$ cat src/rtl/ksa_if.sv
// Bundles the ksa start/ready handshake, key and S-memory port into one interface.
// master is the upstream/system side (start, key, memory read data); slave is the ksa engine.
interface ksa_if #(
  parameter int KEY_BYTES = 3
);
  logic                   en;
  logic                   rdy;
  logic [8*KEY_BYTES-1:0] key;
  logic [7:0]             s_addr;
  logic [7:0]             s_rddata;
  logic [7:0]             s_wrdata;
  logic                   s_wren;

  modport master (
    output en, key, s_rddata,
    input  rdy, s_addr, s_wrdata, s_wren
  );

  modport slave (
    input  en, key, s_rddata,
    output rdy, s_addr, s_wrdata, s_wren
  );
endinterface

$ cat src/rtl/ksa.sv
// ARC4 key-scheduling engine: 256 read/read/write/write swap iterations over S memory,
// six single-cycle states per iteration against a synchronous-read RAM.
module ksa #(
  parameter int KEY_BYTES = 3
) (
  input  logic  clk,
  input  logic  rst,
  ksa_if.slave  bus
);

  localparam int KIDX_W = (KEY_BYTES > 1) ? $clog2(KEY_BYTES) : 1;

  typedef enum logic [2:0] {
    IDLE,
    RD_I,
    LD_I,
    RD_J,
    LD_J,
    WR_I,
    WR_J
  } state_t;

  state_t            state_q, state_d;
  logic [7:0]        i_q, i_d;
  logic [7:0]        j_q, j_d;
  logic [KIDX_W-1:0] kidx_q, kidx_d;
  logic [7:0]        si_q, si_d;
  logic [7:0]        sj_q, sj_d;

  logic [7:0]        key_bytes [KEY_BYTES];
  logic [7:0]        key_byte;
  logic [KIDX_W-1:0] kidx_inc;

  logic              rdy_o;
  logic [7:0]        s_addr_o;
  logic [7:0]        s_wrdata_o;
  logic              s_wren_o;

  // Key byte 0 lives in the most significant byte of the key word.
  for (genvar gi = 0; gi < KEY_BYTES; gi++) begin : g_key
    assign key_bytes[gi] = bus.key[8*(KEY_BYTES-1-gi) +: 8];
  end

  always_comb begin
    key_byte = '0;
    for (int k = 0; k < KEY_BYTES; k++) begin
      if (kidx_q == KIDX_W'(k)) key_byte = key_bytes[k];
    end
  end

  assign kidx_inc = (kidx_q == KIDX_W'(KEY_BYTES - 1)) ? '0 : kidx_q + 1'b1;

  always_ff @(posedge clk or posedge rst) begin
    if (rst) begin
      state_q <= IDLE;
      i_q     <= '0;
      j_q     <= '0;
      kidx_q  <= '0;
      si_q    <= '0;
      sj_q    <= '0;
    end else begin
      state_q <= state_d;
      i_q     <= i_d;
      j_q     <= j_d;
      kidx_q  <= kidx_d;
      si_q    <= si_d;
      sj_q    <= sj_d;
    end
  end

  always_comb begin
    state_d    = state_q;
    i_d        = i_q;
    j_d        = j_q;
    kidx_d     = kidx_q;
    si_d       = si_q;
    sj_d       = sj_q;
    rdy_o      = 1'b0;
    s_addr_o   = '0;
    s_wrdata_o = '0;
    s_wren_o   = 1'b0;

    unique case (state_q)
      IDLE: begin
        rdy_o = 1'b1;
        if (bus.en) begin
          i_d     = '0;
          j_d     = '0;
          kidx_d  = '0;
          state_d = RD_I;
        end
      end
      RD_I: begin
        s_addr_o = i_q;
        state_d  = LD_I;
      end
      LD_I: begin
        si_d    = bus.s_rddata;
        j_d     = j_q + bus.s_rddata + key_byte;
        state_d = RD_J;
      end
      RD_J: begin
        s_addr_o = j_q;
        state_d  = LD_J;
      end
      LD_J: begin
        sj_d    = bus.s_rddata;
        state_d = WR_I;
      end
      WR_I: begin
        s_addr_o   = i_q;
        s_wrdata_o = sj_q;
        s_wren_o   = 1'b1;
        state_d    = WR_J;
      end
      WR_J: begin
        // When i==j this second write restores the original byte, so no special case.
        s_addr_o   = j_q;
        s_wrdata_o = si_q;
        s_wren_o   = 1'b1;
        if (i_q == 8'hFF) begin
          state_d = IDLE;
        end else begin
          i_d     = i_q + 8'd1;
          kidx_d  = kidx_inc;
          state_d = RD_I;
        end
      end
      default: state_d = IDLE;
    endcase
  end

  assign bus.rdy      = rdy_o;
  assign bus.s_addr   = s_addr_o;
  assign bus.s_wrdata = s_wrdata_o;
  assign bus.s_wren   = s_wren_o;

endmodule

$ cat src/flat_wrapper.sv
// flat-port wrapper written by rule: the top's interface ports become plain ports
module ksa_flat 
#(
  parameter int KEY_BYTES = 3
)
  (clk, rst, bus_en, bus_key, bus_s_rddata, bus_rdy, bus_s_addr, bus_s_wrdata, bus_s_wren);
  ksa_if #(.KEY_BYTES(KEY_BYTES)) bus_i ();
  input  logic clk;
  input  logic rst;
  input wire logic [$bits(bus_i.en)-1:0] bus_en;
  input wire logic [$bits(bus_i.key)-1:0] bus_key;
  input wire logic [$bits(bus_i.s_rddata)-1:0] bus_s_rddata;
  output wire logic [$bits(bus_i.rdy)-1:0] bus_rdy;
  output wire logic [$bits(bus_i.s_addr)-1:0] bus_s_addr;
  output wire logic [$bits(bus_i.s_wrdata)-1:0] bus_s_wrdata;
  output wire logic [$bits(bus_i.s_wren)-1:0] bus_s_wren;
  assign bus_i.en = bus_en;
  assign bus_i.key = bus_key;
  assign bus_i.s_rddata = bus_s_rddata;
  assign bus_rdy = bus_i.rdy;
  assign bus_s_addr = bus_i.s_addr;
  assign bus_s_wrdata = bus_i.s_wrdata;
  assign bus_s_wren = bus_i.s_wren;
  ksa #(.KEY_BYTES(KEY_BYTES)) u_core (.clk(clk), .rst(rst), .bus(bus_i));
endmodule
$ cat config.mk
export PLATFORM = asap7
export DESIGN_NAME = ksa_flat
export DESIGN_NICKNAME = d
export VERILOG_FILES = /design/src/rtl/ksa_if.sv /design/src/rtl/ksa.sv /design/src/flat_wrapper.sv
export SDC_FILE = /design/constraint.sdc
export NUM_CORES = 1
export LEC_CHECK = 0
export BUFFER_PORTS_ARGS = -buffer_cell BUFx2_ASAP7_75t_R
export CORE_UTILIZATION = 55
export CORNER = WC
export CTS_CLUSTER_DIAMETER = 8
export DETAILED_ROUTE_END_ITERATION = 16
export GPL_ROUTABILITY_DRIVEN = 0
export PLACE_DENSITY_LB_ADDON = 0.08
export SLEW_MARGIN = 20
export SYNTH_ARGS = -nofsm -noshare
export SYNTH_HDL_FRONTEND = slang
export SYNTH_SLANG_ARGS = --single-unit
$ cat constraint.sdc
# times in ps, capacitances in fF
create_clock -name clk -period 2110 [get_ports clk]
set_input_delay 422 -clock clk [delete_from_list [all_inputs] [get_ports clk]]
set_output_delay 422 -clock clk [all_outputs]
set_load 5 [all_outputs]
# Word level (Yosys, flattened, before mapping)
# Index checks and enable logic that the tools add are counted.
# Widths: inputs -> output; s select.
[totals] ff_bits=37 in_bits=35 out_inout_bits=18 wordCells=48
[classes] addsub=4 n_eq_ne=11 n_mux=18 n_reduce_logical=9
[ops] operator="$pmux 8 s2" n=4
[ops] operator="$mux 8" n=5
[ops] operator="$pmux 3 s7" n=1
[ops] operator="$add 8x8->8" n=2
[ops] operator="$eq 3x3->1 const B" n=3
[ops] operator="$add 8x1->8 const B" n=1
[ops] operator="$eq 8x8->1 const B" n=1
[ops] operator="$eq 3x2->1 const B" n=2
[ops] operator="$mux 2" n=3
[ops] operator="$reduce_or 2->1" n=3
[ops] operator="$ne 2x2->1 const B" n=2
[ops] operator="$pmux 2 s2" n=1
[ops] operator="$reduce_bool 2->1" n=2
[ops] operator="$eq 3x1->1 const B" n=1
[ops] operator="$logic_not 3->1" n=1
[ops] operator="$mux 1" n=3
[ops] operator="$mux 3" n=1
[ops] operator="$reduce_and 3->1" n=1
[ops] operator="$add 2x1->2 const B" n=1
[ops] operator="$eq 2x1->1 const B" n=1
[ops] operator="$eq 2x2->1 const B" n=1
[ops] operator="$logic_not 2->1" n=1
[ops] operator="$reduce_and 2->1" n=1

# Logic depth before layout (Yosys ltp)
# Gate-level depths: netlist of the first run.
[logic_depth] depth_word=6 ltp_mapped=14 ltp_nobuf=13

# Worst setup path after synthesis of the first run
# Ideal clock, no wire load.
[synth_timing] path_type="input-to-reg" startpoint="in bus_key[17]" endpoint="reg u_core.j_q[7]" setup_ps=38.0 t_arrival_ps=951.2 required_time_ps=2072.0 setup_slack_ps=1120.8 cell_stages=13 n_path_buf=0 cell_sequence="AND2x2 AO21x1 AOI22x1 FAx1 NAND2x1 FAx1 INVx1 MAJx2 AO21x1 AO221x1 XNOR2x2 OR3x1 NAND3x1"
[synth_between] elab_chain_len=5
[synth_lines] element="start, declared" line="flat_wrapper.sv:11" rtl="input wire logic [$bits(bus_i.key)-1:0] bus_key;"
[synth_lines] element="$mux 8 (3 in series)" line="ksa.sv:47" rtl="if (kidx_q == KIDX_W'(k)) key_byte = key_bytes[k];"
[synth_lines] element="$add 8x8->8" line="ksa.sv:99" rtl="j_d = j_q + bus.s_rddata + key_byte;"
[synth_lines] element="$pmux 8 s2" line="ksa.sv:83" rtl="unique case (state_q)"
[synth_lines] element="end signal, assigned" line="ksa.sv:64" rtl="j_q <= j_d;"
[synth_lines] element="end, declared" line="ksa.sv:25" rtl="logic [7:0] j_q, j_d;"
# No other way between the ends.
# A chain may end at the register's enable or synchronous reset.

# Final worst setup path of the first run
# Same ends and word-level chain as after synthesis.

==> results of run 1 <==
## power by group through the flow
| stage | Combinational [W] | Sequential (W) | Clock, W |
|---|---|---|---|
| after floorplan | 0.0000737 | 0.0000312 | 0 |
| after global placement | 0.0000783 | 0.0000336 | 0 |
| after detailed placement | 0.0000796 | 0.0000337 | 0 |
| after CTS | 0.0000798 | 0.0000332 | 0.0000108 |
| after global routing | 0.0000830 | 0.0000339 | 0.0000112 |
| final | 0.0000796 | 0.0000333 | 0.0000107 |
## cell usage after synthesis
cell	n
OR2x6	1
AO221x1	1
OR3x1	10
OR4x1	2
AND2x2	12
AO21x1	17
NOR2x1	4
MAJx2	5
NAND2x1	24
INVx1	25
OAI22x1	21
BUFx2	12
AND3x1	9
DFFASRHQNx1	37
AOI22x1	3
BUFx6f	1
AO22x1	6
XOR2x2	2
OR2x2	2
TIEHIx1	1
OA21x2	21
OAI21x1	7
FAx1	8
NAND3x1	2
OA222x2	1
OA211x2	2
XNOR2x2	11
NAND2x2	1
INVx2	1
## worst max-delay path by stage
stage | start | to | slack [ps] | cells past startpoint
5_1_grt | bus_key[17] | u_core.j_q[7]$_DFFE_PP0P_ | 1124 | 14
3_5_place_dp | bus_key[17] | u_core.j_q[7]$_DFFE_PP0P_ | 1057 | 14
3_3_place_gp | bus_key[17] | u_core.j_q[7]$_DFFE_PP0P_ | 1077 | 14
4_1_cts | bus_key[17] | u_core.j_q[7]$_DFFE_PP0P_ | 1138 | 14
6_report | bus_key[17] | u_core.j_q[7]$_DFFE_PP0P_ | 1135 | 14
2_1_floorplan | bus_key[17] | u_core.j_q[7]$_DFFE_PP0P_ | 1121 | 13
## area by class of cell
type                    count  area share
multi-input cells         172      0.4600
flip-flops and latches     37      0.3251
repair buffers             54     0.09125
well taps                  58     0.03920
tie cells                  37     0.03751
inverters                  26     0.02737
clock buffers               8     0.01960
## layer usage
layer / vias to the layer above / routed length [um]
M6: 0 / 0
M1: 968 / -
M4: 27 / 70
M5: 0 / 28
M2: 1457 / 242
M7: - / 0
M3: 129 / 343
## registers in the layout, summed over array words and instances, names as in the netlist
| name | flops |
|---|---|
| u_core.i_q | 8 |
| u_core.j_q | 8 |
| u_core.si_q | 8 |
| u_core.sj_q | 8 |
| u_core.state_q | 3 |
| u_core.kidx_q | 2 |
## kinds of logic after synthesis
group                      share of synthesized area
adders and majority gates                    0.06343
buffers and inverters                        0.06020
AOI/OAI and AO/OA                             0.2574
DFF                                           0.3887
other                                       0.001212
and+or+nand+nor                               0.1713
xor gates and xnor gates                     0.05778
## through the flow
stage,hold slack [ps],std cells,util,setup WS [ps],total power [W]
3_5_place_dp,96.24,384,0.6711,1057,0.0001133
3_3_place_gp,95.94,384,0.6711,1077,0.0001119
5_1_grt,99.33,392,0.6848,1124,0.0001281
6_report,96.29,392,0.6848,1135,0.0001236
2_1_floorplan,89.62,285,-,1121,0.0001049
4_1_cts,95.24,392,0.6846,1138,0.0001238
==> summary.txt, run 1 <==
DR iter-0 viols: 49
CP max-delay cell: FAx1
width of the die: 10.10 um
overall global routing resource usage: 0.08762
Yosys cell types: 29
worst reg-to-reg setup slack: 1312 ps
CTS Sinks: 37
crit path cell chain: BUFx2 > AND2x2 > AO21x1 > AOI22x1 > FAx1 > NAND2x1 > FAx1 > INVx1 > MAJx2 > AO21x1 > AO221x1 > XNOR2x2 > OR3x1 > NAND3x1
Die Ht: 10.10 um
Sw Pwr: 0.00005249 W
CTS tree: built
via count of the first global-routing pass: 2508
CP Data Arrival Time: 1022 ps
Cell Area, Placed: 42.28 um^2
Max Cap Viol: 0
Root Buffer: BUFx2
Slew Viols, Final: 0
CP max FO: 2
YS warnings: 1
Critical Path RT: 2157 ps
grt M4 use: 0.03812
via count: 2581
Reg power frac: 0.269
Detail Route Antenna Nets: 0
GRT overflow: 0
M3 Track Usage GR: 0.1823
full die area: 102.0 um^2
final instance area: 43.14 um^2
most common cell after layout, fill and taps aside: BUFx2
antenna cell count: 0
Worst-path clk slew: 51 ps
final WL: 684 um
hpwl dp: 548 um
Max Fclk: 1.026 GHz
final setup vio count: 0
syn avg cell area: 0.1449 um^2
Fill cells: 379
RSZ-0062 raised after global routing: false
Rows: 29
hold_buf cts: 0
Buffers on Ports: 52
commonest non-fill, non-tap cells in the layout: BUFx2 (60), DFFASRHQNx1 (37), TIEHIx1 (37)
Mapped Area: 36.09 um^2
fin crit share: 0.4620
Peak VDD IR: 0.7442 mV
CP peak stage delay: 106 ps
Hold WC Path Type: register to register
FF/Latch Area: 14.03 um^2
ranking of synthesized cells by area: DFFASRHQNx1 (39%), OAI22x1 (8.5%), OA21x2 (5.9%)
area of the multi-input gates: 19.84 um^2
core area: 63.00 um^2
CTS resizes: 0
Initial Util: 0.5728
Initial DRT Pass Iterations: 3
r2r startpoint: u_core.kidx_q[1]$_DFFE_PP0P_
Synth top area share: 0.3887
Clock Tree Buf Depth: 2
Post-Syn Instances: 249
worst hold endpoint: u_core.j_q[3]$_DFFE_PP0P_
Final min period: 974.9 ps
endpoint class of the critical path: register
wire length per cell: 1.745 um
Slew headroom: 0.3052
area growth from synthesis to layout: 19.55%
Leakage Power: 408.6 nW
grt peak-use layer: M3
Fin Setup TNS: 0 ps
Clk pwr share: 0.086
R2R depth: 13
Final Skew: 7.490 ps
Worst Setup Path Type: input pin to register
io pins: 53
M2 Use GR: 0.1781
status: completed
#FFs+latches synth: 37
Final Hold Viols: 0
reg2reg end: u_core.j_q[7]$_DFFE_PP0P_
Comb pwr share: 0.644
CTS buffer count: 5
pwr/cell area: 2864 mW/mm^2
Slew @ Worst Pin: 222.3 ps
min-delay src: u_core.j_q[3]$_DFFE_PP0P_
drt drc: 0
Clk Latency, worst-skew pair: 79 ps
Switching Fraction: 0.4247
pin count of the biggest net entering global routing: 38
first-pass GRT wire length: 1130 um
CP Buf/Inv Count: 2
Hold Path Cell Cnt: 1
Yosys top cell by area: DFFASRHQNx1
Worst setup SP type: input pin
share of cells above drive strength 1: 0.3653
Post CTS Setup Buffer Count: 0
Top Family by Delay on Critical Path: adder cells
Final #Nets: 376
Int Power: 0.00007068 W
Seq/Total Area, Yosys: 0.3887
vias per cell: 6.584
H-tree Lvls: 2
Power figures use the tool's default switching activity.
==> inputs of run 2 (changes only) <==
--- a/config.mk
+++ b/config.mk
@@ -6,7 +6,7 @@
 export NUM_CORES = 1
 export LEC_CHECK = 0
 export BUFFER_PORTS_ARGS = -buffer_cell BUFx2_ASAP7_75t_R
-export CORE_UTILIZATION = 55
+export CORE_UTILIZATION = 51
 export CORNER = WC
 export CTS_CLUSTER_DIAMETER = 8
 export DETAILED_ROUTE_END_ITERATION = 16
==> constraint.sdc (replaced) <==
# times in ps, capacitances in fF
create_clock -name clk -period 877 [get_ports clk]
set_input_delay 175.4 -clock clk [delete_from_list [all_inputs] [get_ports clk]]
set_output_delay 175.4 -clock clk [all_outputs]
set_load 5 [all_outputs]
==> summary.txt, run 2 (synthesized netlist as in run 1, its figures left out) <==
status: completed (unchanged)
H-tree Lvls: 2 (unchanged)
Max Fclk: 1.288 GHz
Sw Pwr: 0.0001258 W (was 0.00005249 W)
Clock Tree Buf Depth: 2 (unchanged)
Int Power: 0.0001705 W (was 0.00007068 W)
DR WL M4: 74 um (was 70 um)
Clk pwr share: 0.086 (about the same)
Fill cells: 411 (was 379)
CTS Sinks: 37 (unchanged)
pin count of the biggest net entering global routing: 38 (unchanged)
via count: 2543 (was 2581)
CP max FO: 11 (was 2)
Die Ht: 10.41 um (was 10.10 um)
M2 wire length: 268 um (was 242 um)
CP peak stage delay: 138 ps (was 106 ps)
via count of the first global-routing pass: 2385 (was 2508)
Root Buffer: BUFx2 (unchanged)
Detail Route Antenna Nets: 0 (unchanged)
drt drc: 0 (unchanged)
Slew @ Worst Pin: 208.7 ps (was 222.3 ps)
Final Skew: 9.468 ps (was 7.490 ps)
Clk Latency, worst-skew pair: 79 ps (about the same)
Leakage Power: 416.4 nW (was 408.6 nW)
CTS resizes: 0 (unchanged)
dpl ws: 81.66 ps (was 1057 ps)
Switching Fraction: 0.4239 (was 0.4247)
area growth from synthesis to layout: 20.85% (was 19.55%)
Max Cap Viol: 0 (unchanged)
Worst setup SP type: register (was input pin)
Final min period: 776.6 ps
DR iter-0 viols: 60 (was 49)
Cells after DPL: 387 (was 384)
wire length per cell: 1.708 um (was 1.745 um)
antenna cell count: 0 (unchanged)
crit path cell chain: INVx1 > AO21x1 > AOI22x1 > FAx1 > NAND2x1 > FAx1 > INVx1 > MAJx2 > AO21x1 > AO221x1 > XNOR2x2 > OR3x1 > NAND3x1 (was BUFx2 > AND2x2 > AO21x1 > AOI22x1 > FAx1 > NAND2x1 > FAx1 > INVx1 > MAJx2 > AO21x1 > AO221x1 > XNOR2x2 > OR3x1 > NAND3x1)
Peak VDD IR: 1.934 mV (was 0.7442 mV)
final setup margin: 100.4 ps (was 1135 ps)
Final #Nets: 379 (was 376)
Worst Setup Path Type: register to register (was input pin to register)
hold_buf cts: 0 (unchanged)
share of cells above drive strength 1: 0.3709 (was 0.3653)
Reg power frac: 0.267 (was 0.269)
Initial Util: 0.5323 (was 0.5728)
width of the die: 10.41 um (was 10.10 um)
Final Hold Viols: 0 (unchanged)
pwr/cell area: 6804 mW/mm^2 (was 2864 mW/mm^2)
first-pass GRT wire length: 1134 um (was 1130 um)
core area: 67.80 um^2 (was 63.00 um^2)
full die area: 108.4 um^2 (was 102.0 um^2)
Buffers on Ports: 52 (unchanged)
GRT overflow: 0 (unchanged)
hpwl dp: 540.7 um (was 548 um)
Initial DRT Pass Iterations: 4 (was 3)
Critical Path RT: 927 ps (was 2157 ps)
Hold WC Path Type: register to register (unchanged)
fin crit share: 0.8856
Worst-path clk slew: 55 ps (was 51 ps)
Rows: 30 (was 29)
Slew Viols, Final: 0 (unchanged)
Top Family by Delay on Critical Path: adder cells (unchanged)
io pins: 53 (unchanged)
final WL: 678 um (was 684 um)
Slew headroom: 0.3477 (was 0.3052)
endpoint class of the critical path: register (unchanged)
DR WL M3: 313 um (was 343 um)
CTS tree: built (unchanged)
most common cell after layout, fill and taps aside: BUFx2 (unchanged)
CP max-delay cell: DFFASRHQNx1 (was FAx1)
vias per cell: 6.406 (was 6.584)
non-filler cells in the finished layout: 397 (was 392)
RSZ-0062 raised after global routing: false (unchanged)
Fin Setup TNS: 0 ps (unchanged)
overall global routing resource usage: 0.08113 (was 0.08762)
Top Metal Used: M5 (unchanged)
CP Data Arrival Time: 826 ps (was 1022 ps)
CTS buffer count: 5 (unchanged)
Post CTS Setup Buffer Count: 0 (unchanged)
commonest non-fill, non-tap cells in the layout: BUFx2 (61), DFFASRHQNx1 (37), TIEHIx1 (37) (was BUFx2 (60), DFFASRHQNx1 (37), TIEHIx1 (37))
Comb pwr share: 0.646 (was 0.644)
final setup vio count: 0 (unchanged)
CP Buf/Inv Count: 2 (unchanged)
-- run 2: area by class of cell --
cell class              count  area, um^2  share of cell area
multi-input cells         172       19.84              0.4550
flip-flops and latches     37       14.03              0.3216
repair buffers             57       4.359             0.09997
well taps                  60       1.750             0.04012
tie cells                  37       1.618             0.03711
inverters                  26       1.166             0.02675
clock buffers               8      0.8456             0.01939
-- run 2: worst paths after layout --
path                       slack [ps]                   endpoint                    startpoint  cells past startpoint
setup / recovery                  100  u_core.j_q[7]$_DFFE_PP0P_  u_core.kidx_q[1]$_DFFE_PP0P_                     13
hold / removal                     97  u_core.j_q[3]$_DFFE_PP0P_     u_core.j_q[3]$_DFFE_PP0P_                      1
setup reg to reg                  100  u_core.j_q[7]$_DFFE_PP0P_  u_core.kidx_q[1]$_DFFE_PP0P_                     13
hold reg to reg                    97  u_core.j_q[3]$_DFFE_PP0P_     u_core.j_q[3]$_DFFE_PP0P_                      1
max in group asynchronous         646  u_core.j_q[5]$_DFFE_PP0P_                           rst                      4
min in group asynchronous          98  u_core.i_q[6]$_DFFE_PP0P_                           rst                      2
-- run 2: metal layers --
metal  GRT usage  up-vias
M3        0.1463      156
M4       0.03178       26
M6             0        0
M1             -      973
M5       0.02460        0
M7             0        -
M2        0.1980     1388
-- run 2: per-stage QoR --
stage | hold WS [ps] | instance area, um^2 | utilization | power (W)
after floorplan | 89.62 | 37.66 | - | 0.0002518
after global placement | 97.58 | 42.41 | 0.6256 | 0.0002700
after detailed placement | 96.43 | 42.41 | 0.6256 | 0.0002722
after CTS | 96.61 | 43.26 | 0.6381 | 0.0002976
after global routing | 91.20 | 43.61 | 0.6432 | 0.0003090
final | 96.58 | 43.61 | 0.6432 | 0.0002967
-- run 2: power groups by stage --
stage,combinational (W),clock [W],sequential (W)
floorplan,0.000177,0,0.0000749
global placement,0.000190,0,0.0000801
detailed placement,0.000192,0,0.0000803
CTS,0.000192,0.0000261,0.0000793
global route,0.000201,0.0000273,0.0000807
finish,0.000192,0.0000256,0.0000793
-- run 2: worst register-to-register path, stage by stage (launching register included) --
cell and delay (ps):
DFFASRHQNx1 138, INVx1 68, AO21x1 51, AOI22x1 27, FAx1 95, NAND2x1 42
FAx1 54, INVx1 27, MAJx2 45, AO21x1 38, AO221x1 48, XNOR2x2 47
OR3x1 51, NAND3x1 20
==> inputs of run 3 (changes only) <==
--- a/config.mk
+++ b/config.mk
@@ -6,8 +6,9 @@
 export NUM_CORES = 1
 export LEC_CHECK = 0
 export BUFFER_PORTS_ARGS = -buffer_cell BUFx2_ASAP7_75t_R
-export CORE_UTILIZATION = 51
+export CORE_UTILIZATION = 52
 export CORNER = WC
+export CTS_BUF_LIST = BUFx8_ASAP7_75t_R
 export CTS_CLUSTER_DIAMETER = 8
 export DETAILED_ROUTE_END_ITERATION = 16
 export GPL_ROUTABILITY_DRIVEN = 0
==> summary.txt, run 3 (synthesized netlist as in run 1, its figures left out) <==
CTS buffer count: 5 (unchanged)
via count of the first global-routing pass: 2395 (was 2385)
commonest non-fill, non-tap cells in the layout: BUFx2 (55), DFFASRHQNx1 (37), TIEHIx1 (37) (was BUFx2 (61), DFFASRHQNx1 (37), TIEHIx1 (37))
wire length per cell: 1.687 um (was 1.708 um)
vias per cell: 6.442 (was 6.406)
Peak VDD IR: 1.879 mV (was 1.934 mV)
DR WL M4: 71 um (was 74 um)
CTS Sinks: 37 (unchanged)
Initial DRT Pass Iterations: 2 (was 4)
antenna cell count: 0 (unchanged)
Max Cap Viol: 0 (unchanged)
fin crit share: 0.8784 (was 0.8856)
hpwl dp: 528.3 um (was 540.7 um)
Slew Viols, Final: 0 (unchanged)
Clk pwr share: 0.102 (was 0.086)
via count: 2551 (was 2543)
status: completed (unchanged)
CTS tree: built (unchanged)
endpoint class of the critical path: register (unchanged)
pwr/cell area: 6888 mW/mm^2 (was 6804 mW/mm^2)
area growth from synthesis to layout: 21.53% (was 20.85%)
Final Skew: 2.901 ps (was 9.468 ps)
final core occ: 0.6553 (was 0.6432)
Root Buffer: BUFx8 (was BUFx2)
share of cells above drive strength 1: 0.3661 (was 0.3709)
Fill cells: 385 (was 411)
drt drc: 0 (unchanged)
Leakage Power: 422.4 nW (was 416.4 nW)
hold_buf cts: 0 (unchanged)
core area: 66.92 um^2 (was 67.80 um^2)
Sw Pwr: 0.0001253 W (was 0.0001258 W)
H-tree Lvls: 2 (unchanged)
Post CTS Setup Buffer Count: 0 (unchanged)
final WL: 668 um (was 678 um)
first-pass GRT wire length: 1109 um (was 1134 um)
Reg power frac: 0.263 (was 0.267)
M2 wire length: 265 um (was 268 um)
Buffers on Ports: 52 (unchanged)
non-filler cells in the finished layout: 396 (was 397)
Slew @ Worst Pin: 212.4 ps (was 208.7 ps)
CP max FO: 11 (unchanged)
Final Hold Viols: 0 (unchanged)
Cells after DPL: 387 (unchanged)
io pins: 53 (unchanged)
Final #Nets: 379 (unchanged)
full die area: 106.7 um^2 (was 108.4 um^2)
Rows: 30 (unchanged)
RSZ-0062 raised after global routing: false (unchanged)
DR iter-0 viols: 60 (unchanged)
Critical Path RT: 912 ps (was 927 ps)
Worst-path clk slew: 21 ps (was 55 ps)
CP Data Arrival Time: 805 ps (was 826 ps)
Final min period: 770.4 ps (was 776.6 ps)
Int Power: 0.0001764 W (was 0.0001705 W)
Die Ht: 10.33 um (was 10.41 um)
Max Fclk: 1.298 GHz (was 1.288 GHz)
GRT overflow: 0 (unchanged)
Comb pwr share: 0.635 (was 0.646)
pin count of the biggest net entering global routing: 38 (unchanged)
Switching Fraction: 0.4146 (was 0.4239)
Clock Tree Buf Depth: 2 (unchanged)
Detail Route Antenna Nets: 0 (unchanged)
CTS resizes: 0 (unchanged)
final setup vio count: 0 (unchanged)
DR WL M3: 309 um (was 313 um)
Top Metal Used: M5 (unchanged)
Initial Util: 0.5392 (was 0.5323)
width of the die: 10.33 um (was 10.41 um)
Worst setup SP type: register (unchanged)
Fin Setup TNS: 0 ps (unchanged)
Hold WC Path Type: register to register (unchanged)
most common cell after layout, fill and taps aside: BUFx2 (unchanged)
Worst Setup Path Type: register to register (unchanged)
worst reg-to-reg setup slack: 107 ps (was 100 ps)
Clk Latency, worst-skew pair: 66 ps (was 79 ps)
overall global routing resource usage: 0.07935 (was 0.08113)
Slew headroom: 0.3363 (was 0.3477)
## run 3: changes by cell type in the layout (fill, tap and decap cells not counted), sizes merged
cell  before  now
INV       26   27
BUF       65   63
## run 3: final timing paths
path,endpoint,cells past startpoint,from
max reg2reg,u_core.j_q[7]$_DFFE_PP0P_,13,u_core.kidx_q[1]$_DFFE_PP0P_
max in group asynchronous,u_core.si_q[2]$_DFFE_PP0P_,4,rst
min reg2reg,u_core.j_q[6]$_DFFE_PP0P_,1,u_core.j_q[6]$_DFFE_PP0P_
max,u_core.j_q[7]$_DFFE_PP0P_,13,u_core.kidx_q[1]$_DFFE_PP0P_
min,u_core.j_q[6]$_DFFE_PP0P_,1,u_core.j_q[6]$_DFFE_PP0P_
min in group asynchronous,u_core.i_q[7]$_DFFE_PP0P_,2,rst
## run 3: cell type report
class                           count  area, um^2  area share
Sequential cell                    37       14.03      0.3198
Tie cell                           37       1.618     0.03690
Clock buffer                        6       1.050     0.02394
Clock inverter                      1     0.04374   0.0009973
Inverter                           26       1.166     0.02660
Tap cell                           60       1.750     0.03989
Multi-Input combinational cell    172       19.84      0.4525
Timing Repair Buffer               57       4.359     0.09940
## run 3: layer usage
| layer | up-vias | track usage |
|---|---|---|
| M3 | 168 | 0.1472 |
| M5 | 0 | 0.02531 |
| M2 | 1389 | 0.1922 |
| M1 | 972 | - |
| M6 | 0 | 0 |
| M7 | - | 0 |
| M4 | 22 | 0.02433 |
## run 3: power groups by stage
stage / clock network (W) / logic (W) / registers (W)
2_1_floorplan: 0 / 0.000177 / 0.0000749
3_3_place_gp: 0 / 0.000190 / 0.0000799
3_5_place_dp: 0 / 0.000192 / 0.0000803
4_1_cts: 0.0000311 / 0.000192 / 0.0000796
5_1_grt: 0.0000319 / 0.000201 / 0.0000811
6_report: 0.0000308 / 0.000192 / 0.0000795
## run 3: worst max-delay path: stages, from the launching register on
cell	delay [ps]
DFFASRHQNx1	128
INVx1	66
AO21x1	50
AOI22x1	27
FAx1	95
NAND2x1	41
FAx1	54
INVx1	27
MAJx2	45
AO21x1	38
AO221x1	48
XNOR2x2	47
OR3x1	51
NAND3x1	21
## run 3: per-stage QoR
stage               area [um^2]  hold WS, ps  total power, W  setup WS, ps
floorplan                 37.66        89.62       0.0002518         134.4
global placement          42.41        95.77       0.0002699         94.69
detailed placement        42.41        97.73       0.0002718         83.63
CTS                       43.51        97.85       0.0003026         102.4
global route              43.86        99.75       0.0003137         63.19
finish                    43.86        97.41       0.0003021         106.6
